**config.mk**
```make
export PLATFORM = ihp-sg13g2
export DESIGN_NAME = class_arbiter
export DESIGN_NICKNAME = d
export VERILOG_FILES = /design/src/rtl/class_arbiter_pkg.sv /design/src/rtl/class_arbiter_pkt_counter.sv /design/src/rtl/class_arbiter.sv
export SDC_FILE = /design/constraint.sdc
export NUM_CORES = 1
export LEC_CHECK = 0
export ABC_CLOCK_PERIOD_IN_PS = 1550
export BUFFER_PORTS_ARGS = -buffer_cell sg13g2_buf_2
export CAP_MARGIN = 15
export CORE_MARGIN = 35
export CORE_UTILIZATION = 30
export CTS_CLUSTER_DIAMETER = 40
export CTS_CLUSTER_SIZE = 8
export DETAILED_ROUTE_END_ITERATION = 10
export GPL_ROUTABILITY_DRIVEN = 0
export GPL_TIMING_DRIVEN = 0
export PLACE_DENSITY = 0.57
export RECOVER_POWER = 50
export SYNTH_ARGS = -nofsm -noshare
export SYNTH_HDL_FRONTEND = slang
export SYNTH_SLANG_ARGS = --single-unit
```
**constraint.sdc**
```tcl
create_clock -name clk -period 1.55 [get_ports clk]
set_input_delay 0.2325 -clock clk [delete_from_list [all_inputs] [get_ports clk]]
set_output_delay 0.2325 -clock clk [all_outputs]
set_load 0.05 [all_outputs]
```
**src/rtl/class_arbiter_pkg.sv**
```systemverilog
// Shared definitions for the class arbiter: FSM encoding, class IDs and
// the default widths used by the class switching block.
package class_arbiter_pkg;

    localparam int DATA_SIZE_DEF = 10;
    localparam int MAIN_SIZE_DEF = 8;

    typedef enum logic [1:0] {
        IDLE   = 2'b00,
        SERVE0 = 2'b01,
        SERVE1 = 2'b10
    } arb_state_e;

    localparam logic CLASS0 = 1'b0;
    localparam logic CLASS1 = 1'b1;

    // Service choice when leaving IDLE: alternate on a tie, otherwise take
    // whichever class has data.
    function automatic arb_state_e idle_pick(input logic empty0,
                                             input logic empty1,
                                             input logic last);
        arb_state_e nxt;
        nxt = IDLE;
        if (!empty0 && !empty1) begin
            nxt = (last == CLASS0) ? SERVE1 : SERVE0;
        end else if (!empty0) begin
            nxt = SERVE0;
        end else if (!empty1) begin
            nxt = SERVE1;
        end
        return nxt;
    endfunction

endpackage

```
**src/rtl/class_arbiter_pkt_counter.sv**
```systemverilog
// Wrapping event counter used for the per-class emitted-word counts.
module pkt_counter #(
    parameter int MAIN_SIZE = 8
) (
    input  logic                 clk,
    input  logic                 rst,
    input  logic                 inc_i,
    output logic [MAIN_SIZE-1:0] cnt_o
);

    logic [MAIN_SIZE-1:0] cnt_q;

    // Count one per enabled cycle, rolling over at the top of the range.
    always_ff @(posedge clk or posedge rst) begin
        if (rst) begin
            cnt_q <= '0;
        end else if (inc_i) begin
            cnt_q <= cnt_q + MAIN_SIZE'(1);
        end
    end

    assign cnt_o = cnt_q;

endmodule

```
**src/rtl/class_arbiter.sv**
```systemverilog
// Weighted round-robin merge of the two class FIFOs onto one registered,
// class-tagged output stream with almost-full backpressure.
module class_arbiter
    import class_arbiter_pkg::*;
#(
    parameter int DATA_SIZE = DATA_SIZE_DEF,
    parameter int MAIN_SIZE = MAIN_SIZE_DEF,
    parameter int WEIGHT0   = 3,
    parameter int WEIGHT1   = 1
) (
    input  logic                 clk,
    input  logic                 reset,
    input  logic                 fifo_empty0,
    input  logic                 fifo_empty1,
    input  logic [DATA_SIZE-1:0] in0,
    input  logic [DATA_SIZE-1:0] in1,
    input  logic                 down_almostfull,
    output logic                 pop_0,
    output logic                 pop_1,
    output logic [DATA_SIZE-1:0] data_out,
    output logic                 valid_out,
    output logic                 class_out,
    output logic [MAIN_SIZE-1:0] cnt0,
    output logic [MAIN_SIZE-1:0] cnt1
);

    localparam logic [3:0] W0 = 4'(WEIGHT0);
    localparam logic [3:0] W1 = 4'(WEIGHT1);

    arb_state_e           state_q, state_d;
    logic [3:0]           burst_q, burst_d;
    logic                 last_q, last_d;
    logic [3:0]           burst_inc;

    logic                 rd0_q, rd1_q;
    logic [DATA_SIZE-1:0] data_q;
    logic                 valid_q;
    logic                 class_q;

    assign burst_inc = burst_q + 4'd1;

    // Arbitration state, burst length and last-served class.
    always_ff @(posedge clk or posedge reset) begin
        if (reset) begin
            state_q <= IDLE;
            burst_q <= 4'd0;
            last_q  <= CLASS1;
        end else begin
            state_q <= state_d;
            burst_q <= burst_d;
            last_q  <= last_d;
        end
    end

    // Next-state and pop strobes; almost-full freezes all arbitration state.
    always_comb begin
        state_d = state_q;
        burst_d = burst_q;
        last_d  = last_q;
        pop_0   = 1'b0;
        pop_1   = 1'b0;
        if (!down_almostfull) begin
            unique case (state_q)
                IDLE: begin
                    state_d = idle_pick(fifo_empty0, fifo_empty1, last_q);
                    burst_d = 4'd0;
                end
                SERVE0: begin
                    if (!fifo_empty0) begin
                        pop_0  = 1'b1;
                        last_d = CLASS0;
                        if (burst_inc == W0) begin
                            burst_d = 4'd0;
                            if (!fifo_empty1) begin
                                state_d = SERVE1;
                            end
                        end else begin
                            burst_d = burst_inc;
                        end
                    end else begin
                        burst_d = 4'd0;
                        state_d = fifo_empty1 ? IDLE : SERVE1;
                    end
                end
                SERVE1: begin
                    if (!fifo_empty1) begin
                        pop_1  = 1'b1;
                        last_d = CLASS1;
                        if (burst_inc == W1) begin
                            burst_d = 4'd0;
                            if (!fifo_empty0) begin
                                state_d = SERVE0;
                            end
                        end else begin
                            burst_d = burst_inc;
                        end
                    end else begin
                        burst_d = 4'd0;
                        state_d = fifo_empty0 ? IDLE : SERVE0;
                    end
                end
                default: begin
                    state_d = IDLE;
                    burst_d = 4'd0;
                end
            endcase
        end
    end

    // Output stage: the delayed pop strobe picks which FIFO word to capture.
    always_ff @(posedge clk or posedge reset) begin
        if (reset) begin
            rd0_q   <= 1'b0;
            rd1_q   <= 1'b0;
            data_q  <= '0;
            valid_q <= 1'b0;
            class_q <= CLASS0;
        end else begin
            rd0_q   <= pop_0;
            rd1_q   <= pop_1;
            valid_q <= rd0_q | rd1_q;
            if (rd0_q) begin
                data_q  <= in0;
                class_q <= CLASS0;
            end else if (rd1_q) begin
                data_q  <= in1;
                class_q <= CLASS1;
            end
        end
    end

    assign data_out  = data_q;
    assign valid_out = valid_q;
    assign class_out = class_q;

    pkt_counter #(.MAIN_SIZE(MAIN_SIZE)) u_cnt0 (
        .clk   (clk),
        .rst   (reset),
        .inc_i (rd0_q),
        .cnt_o (cnt0)
    );

    pkt_counter #(.MAIN_SIZE(MAIN_SIZE)) u_cnt1 (
        .clk   (clk),
        .rst   (reset),
        .inc_i (rd1_q),
        .cnt_o (cnt1)
    );

endmodule

```
==> qor.yml, run 1 <==
setup_path:
  critPathMaxFanout: 8
  r2r-start: "state_q[1]"
  reg2reg_slack_ns: 0.40
  reg2reg_to: "state_q[0]"
  cp.required_ns: 1.32
  r2r_cells: 7
  worst-setup-path-type: "reg -> out"
  end_kind: "output port"
  cp-start-kind: "register"
  arrival_ns: 1.18
yosys:
  yosys.area.top_type: "dfrbpq_1"
  syn_avg_cell_area_sq_um: 18.50
  yosys_warnings: 1
  ys.flop_type: "dfrbpq_1"
  yosysMostFrequentCell: "dfrbpq_1"
  synth_top_area_share_pct: 58.32
  synth_common_cells: "37 x dfrbpq_1, 19 x o21ai_1, 18 x nand2_1, 15 x a21oi_1, 12 x nor2b_1"
  ys_ff_latch: 37
  synth_cell_types: 25
  synth_area_sq_um: 3108
  syn_nets: 193
  synth_cells: 168
  yosys-top-cells-area: "dfrbpq_1 58%, o21ai_1 5.5%, xnor2_1 4.7%, a21oi_1 4.4%, nand2_1 4.2%"
  yosysSeqAreaShare_pct: 58.32
layout:
  seqCellArea_sq_um: 1813
  drive_gt1_share_pct: 22.36
  fillCellCount: 660
  antenna_cells: 0
  nets: 270
  multi_input_area_sq_um: 1178
  area_growth_pct: 21.37
timing:
  rsz0062_at_grt: "false"
  fin_ws_ns: 0.1343
  drv_fanout: 0
  tightest_slew_ns: 0.2570
  max_freq_ghz: 0.7064
  hold_viol_final: 0
  period_share_pct: 91.34
  setup_viol: 0
  finalMaxSlewViolations: 0
  finalCriticalPeriod_ns: 1.416
  max_slew_margin_pct: 89.75
  skew_ns: 0.005550
  tns_ns: 0
clock_network:
  clock_latency_ns: 0.23
  postCtsSetupBuffers: 0
  clockBufferDepth: 2
  cts_buffers: 9
  postCtsResizedCells: 0
  cts_sinks: 37
  cts_tree: "done"
  clk_pin_slew_ns: 0.05
  clock-root-buffer: "buf_4"
  cts_hold_buf: 0
  h-tree-depth: 3
routing:
  wirelength_metal2_mm: 3.652
  remaining_drc_errors: 0
  vias_per_cell: 5.508
  via_count: 1355
  dr_wl_metal4_um: 120
  wl_metal3_mm: 3.271
  drtIter0Drc: 68
  drt_wl_total_mm: 7.044
  ant_nets: 0
  drt_pass1_iterations: 4
  wl_per_cell_um: 28.63
power:
  p_leak_nw: 397.7
  vdd_drop_max_uv: 5892
  p_total_mw: 3.160
  power_density_nw_per_um2: 837.8
run_status:
  status: "completed"
floorplan:
  rows: 26
  tap_cells: 0
  core_sq_um: 9954
  die_x_um: 171.8
  io_pins: 55
  start_util_pct: 31.22
  die_h_um: 171.8
  die-area_sq_um: 29510
worst_hold_path:
  hold_depth: 3
  min_to: "data_out[1]"
  hp-class: "in -> reg"
  min_from: "in0[1]"
placement:
  dp_hpwl_mm: 5.661
  post-place-ws_ns: 0.3338
  portBuffers: 54
grt:
  track_usage_pct: 3.372
  grt_pass1_vias: 1425
  grt_first_pass_wirelength_mm: 10.37
  grt_max_degree: 9
  grt_overflow_total: 0
  antenna_found_initial: 0
flow_run:
  drv_cap: 0
-- routing by layer --
metal / global-route usage, % / share of wire (%)
Metal5: 0 / 0
Metal4: 0 / 1.7
Metal3: 5.651 / 46
Metal2: 8.085 / 52
-- how the worst max path moves through the flow --
| stage | endpoint | slack (ns) | cells past startpoint | startpoint |
|---|---|---|---|---|
| after detailed placement | u_cnt1.cnt_o[1] | 0.33 | 5 | reset |
| after global placement | data_out[6] | 0.11 | 2 | reset |
| after global routing | pop_1 | 0.003 | 6 | state_q[1] |
| after floorplan | last_q | 0.45 | 4 | state_q[0] |
| after CTS | pop_1 | 0.12 | 6 | state_q[1] |
| final | pop_1 | 0.13 | 6 | state_q[1] |
-- where the power goes --
| group | switching (mW) | internal (mW) |
|---|---|---|
| sequential | 0.120 | 1.66 |
| combinational | 0.623 | 0.315 |
| clock | 0.222 | 0.218 |
| total | 0.965 | 2.19 |
-- state kept, by name, indices dropped and copies added, names as in the netlist --
register / count
rd1_q: 1
class_out: 1
rd0_q: 1
data_out: 10
u_cnt0.cnt_o: 8
last_q: 1
state_q: 2
u_cnt1.cnt_o: 8
burst_q: 4
valid_out: 1
-- area by class of cell --
cell class	count	area share (%)
timing repair buffer	66	14.67
inverter	4	0.5772
sequential	37	48.05
clock inverter	3	0.4329
multi-input combinational	119	31.22
clock buffer	9	3.463
buffer	8	1.587
-- worst max-delay path, stage by stage (launching register included) --
cell and delay [ns]:
dfrbpq_1 0.22, nor2b_2 0.16, nand2b_1 0.07, buf_2 0.08, buf_1 0.14, nor2_1 0.11
buf_2 0.18
-- kinds of logic after synthesis --
kind of cell	Yosys count	share of synthesized area, %
multiplexers	2	1.168
flip-flops	37	58.32
XOR/XNOR	16	7.473
AND/OR/NAND/NOR	64	18.39
buffers and inverters	12	3.678
AO/OA/AOI/OAI	37	10.97
-- layout by cell type (no fill, tap or decap) --
cell type  Yosys  final
nor2_1        10     11
nor2_2         2      1
buf_4          0      9
nor2b_1       12     12
a22oi_1        3      3
buf_2          1     42
and4_1         2      2
nand3b_1       3      3
o21ai_1       19     19
mux2_1         2      2
and2_1         1      1
or2_1          2      2
dfrbpq_1      37     37
nor3_1         2      2
nand3_1        6      6
a21oi_1       15     15
inv_1          4      7
nand2b_1       3      3
xor2_1         6      6
nor2b_2        1      1
buf_1          5     32
nor3_2         1      1
nand2_1       18     18
xnor2_1       10     10
nand2b_2       1      1
-- metrics by stage --
| step | hold slack (ns) | std cells | area, sq um | utilization [%] |
|---|---|---|---|---|
| floorplan | 0.2860 | 168 | 3108 | - |
| global placement | 0.2698 | 222 | 3598 | 36.15 |
| detailed placement | 0.2730 | 234 | 3685 | 37.02 |
| CTS | 0.1522 | 246 | 3832 | 38.50 |
| global route | 0.1376 | 246 | 3772 | 37.90 |
| finish | 0.1612 | 246 | 3772 | 37.90 |
(Power assumes the default switching activity.)
==> run 2, diff against run 1 <==
Settings changed: CORE_ASPECT_RATIO set to 1.75.
==> run 2 against run 1 <==
Against the previous run: flip-flop and latch count is the same; non-clock buffer count unchanged; clock skew down 0.0018 ns; hold slack better by 0.0044 ns; core utilization grew 0.43 points; first-iteration DRC count decreased by 41%; combinational power hardly changed; setup slack improved by 0.012 ns; clock power about the same; critical path type unchanged.
==> qor.yml, run 2 (synthesis results as in run 1) <==
layout:
  nets: 270
  seqCellArea_sq_um: 1813
  multi_input_area_sq_um: 1178
  final_common_cell: "buf_2"
  post-route-util_pct: 38.33
  antenna_cells: 0
  layout_common_cells: "48 x buf_2, 37 x dfrbpq_1, 26 x buf_1, 19 x o21ai_1, 18 x nand2_1"
  area_growth_pct: 21.72
  fillCellCount: 658
  largest_reg_flops: 10
  drive_gt1_share_pct: 24.80
timing:
  max_freq_ghz: 0.7123
  drv_fanout: 0
  hold_viol_final: 0
  rsz0062_at_grt: "false"
  fin_ws_ns: 0.1461
  max_slew_margin_pct: 90.62
  skew_ns: 0.003797
  finalCriticalPeriod_ns: 1.404
  setup_viol: 0
  tightest_slew_ns: 0.2352
  tns_ns: 0
  period_share_pct: 90.58
  finalMaxSlewViolations: 0
clock_network:
  cts_tree: "done"
  postCtsSetupBuffers: 0
  h-tree-depth: 3
  clk_pin_slew_ns: 0.04
  postCtsResizedCells: 0
  clock-root-buffer: "buf_4"
  clockBufferDepth: 2
  cts_buffers: 9
  cts_sinks: 37
  cts_hold_buf: 0
  clock_latency_ns: 0.23
grt:
  antenna_found_initial: 0
  grt_pass1_vias: 1421
  grt_first_pass_wirelength_mm: 10.37
  track_usage_pct: 3.339
  grt_overflow_total: 0
  grt_max_degree: 9
setup_path:
  crit_family: "buffers and inverters"
  end_kind: "output port"
  cp_num_buf_inv: 3
  arrival_ns: 1.17
  critPathSlowestCell: "dfrbpq_1"
  cp-start-kind: "register"
  crit_top_cell: "buf_2"
  crit_chain: "nor2b_2 > nand2b_1 > buf_2 > buf_1 > nor2_1 > buf_2"
  cp.required_ns: 1.32
  max_stage_delay_ns: 0.22
  worst-setup-path-type: "reg -> out"
  critPathMaxFanout: 8
floorplan:
  core_sq_um: 9870
  io_pins: 55
  rows: 34
  die-area_sq_um: 30070
  start_util_pct: 31.49
  die_h_um: 204.7
  tap_cells: 0
  die_x_um: 146.9
placement:
  dp_hpwl_mm: 5.908
  post-place-ws_ns: 0.3601
  portBuffers: 54
routing:
  vias_per_cell: 5.350
  drt_pass1_iterations: 3
  dr_wl_metal4_um: 3
  via_count: 1316
  drt_wl_total_mm: 7.214
  remaining_drc_errors: 0
  ant_nets: 0
  wl_per_cell_um: 29.33
  drtIter0Drc: 40
  wl_metal3_mm: 3.368
  wirelength_metal2_mm: 3.842
power:
  power_density_nw_per_um2: 835.6
  vdd_drop_max_uv: 11120
  p_leak_nw: 391.4
  p_total_mw: 3.161
flow_run:
  drv_cap: 0
worst_hold_path:
  hp-class: "in -> reg"
run_status:
  status: "completed"
run 2: layout make-up:
type,instances,share of cell area (%)
clock buffer,9,3.453
clock inverter,3,0.4317
sequential,37,47.91
multi-input combinational,119,31.13
inverter,4,0.5755
buffer,8,1.583
timing repair buffer,66,14.92
run 2: report_power, final:
group	internal [mW]	switching (mW)	total (mW)
Sequential	1.66	0.119	1.78
Combinational	0.325	0.614	0.939
Clock	0.218	0.223	0.442
run 2: final timing paths:
| path | slack [ns] | depth (start not counted) | start | endpoint |
|---|---|---|---|---|
| worst max-delay path | 0.15 | 6 | state_q[1] | pop_1 |
| worst min-delay path | 0.17 | 3 | in0[0] | data_out[0] |
| worst max register to register | 0.38 | 6 | rd0_q | u_cnt0.cnt_o[7] |
| worst min register to register | 0.28 | 1 | u_cnt0.cnt_o[7] | u_cnt0.cnt_o[7] |
| max in group asynchronous | 0.85 | 4 | reset | data_out[5] |
| min in group asynchronous | 0.40 | 3 | reset | u_cnt0.cnt_o[7] |
run 2: tightest hold or removal path: cells and delay by family:
kind,cells,cell delay [ns]
buffers and inverters,1,0.06
AO/OA/AOI/OAI,1,0.04
AND/OR/NAND/NOR,1,0.03
run 2: metal layers:
layer / track usage, % / part of all wire [%] / vias up
Metal1: - / - / 750
Metal2: 7.861 / 53 / 564
Metal3: 5.702 / 47 / 2
Metal4: 0 / 0.042 / 0
Metal5: 0 / 0 / -
run 2: per-stage QoR:
stage | std cells | instance area, sq um | hold slack, ns
finish | 246 | 3783 | 0.1656
global route | 246 | 3783 | 0.1400
CTS | 246 | 3832 | 0.1543
detailed placement | 234 | 3685 | 0.2760
global placement | 222 | 3598 | 0.2712
floorplan | 168 | 3108 | 0.2860
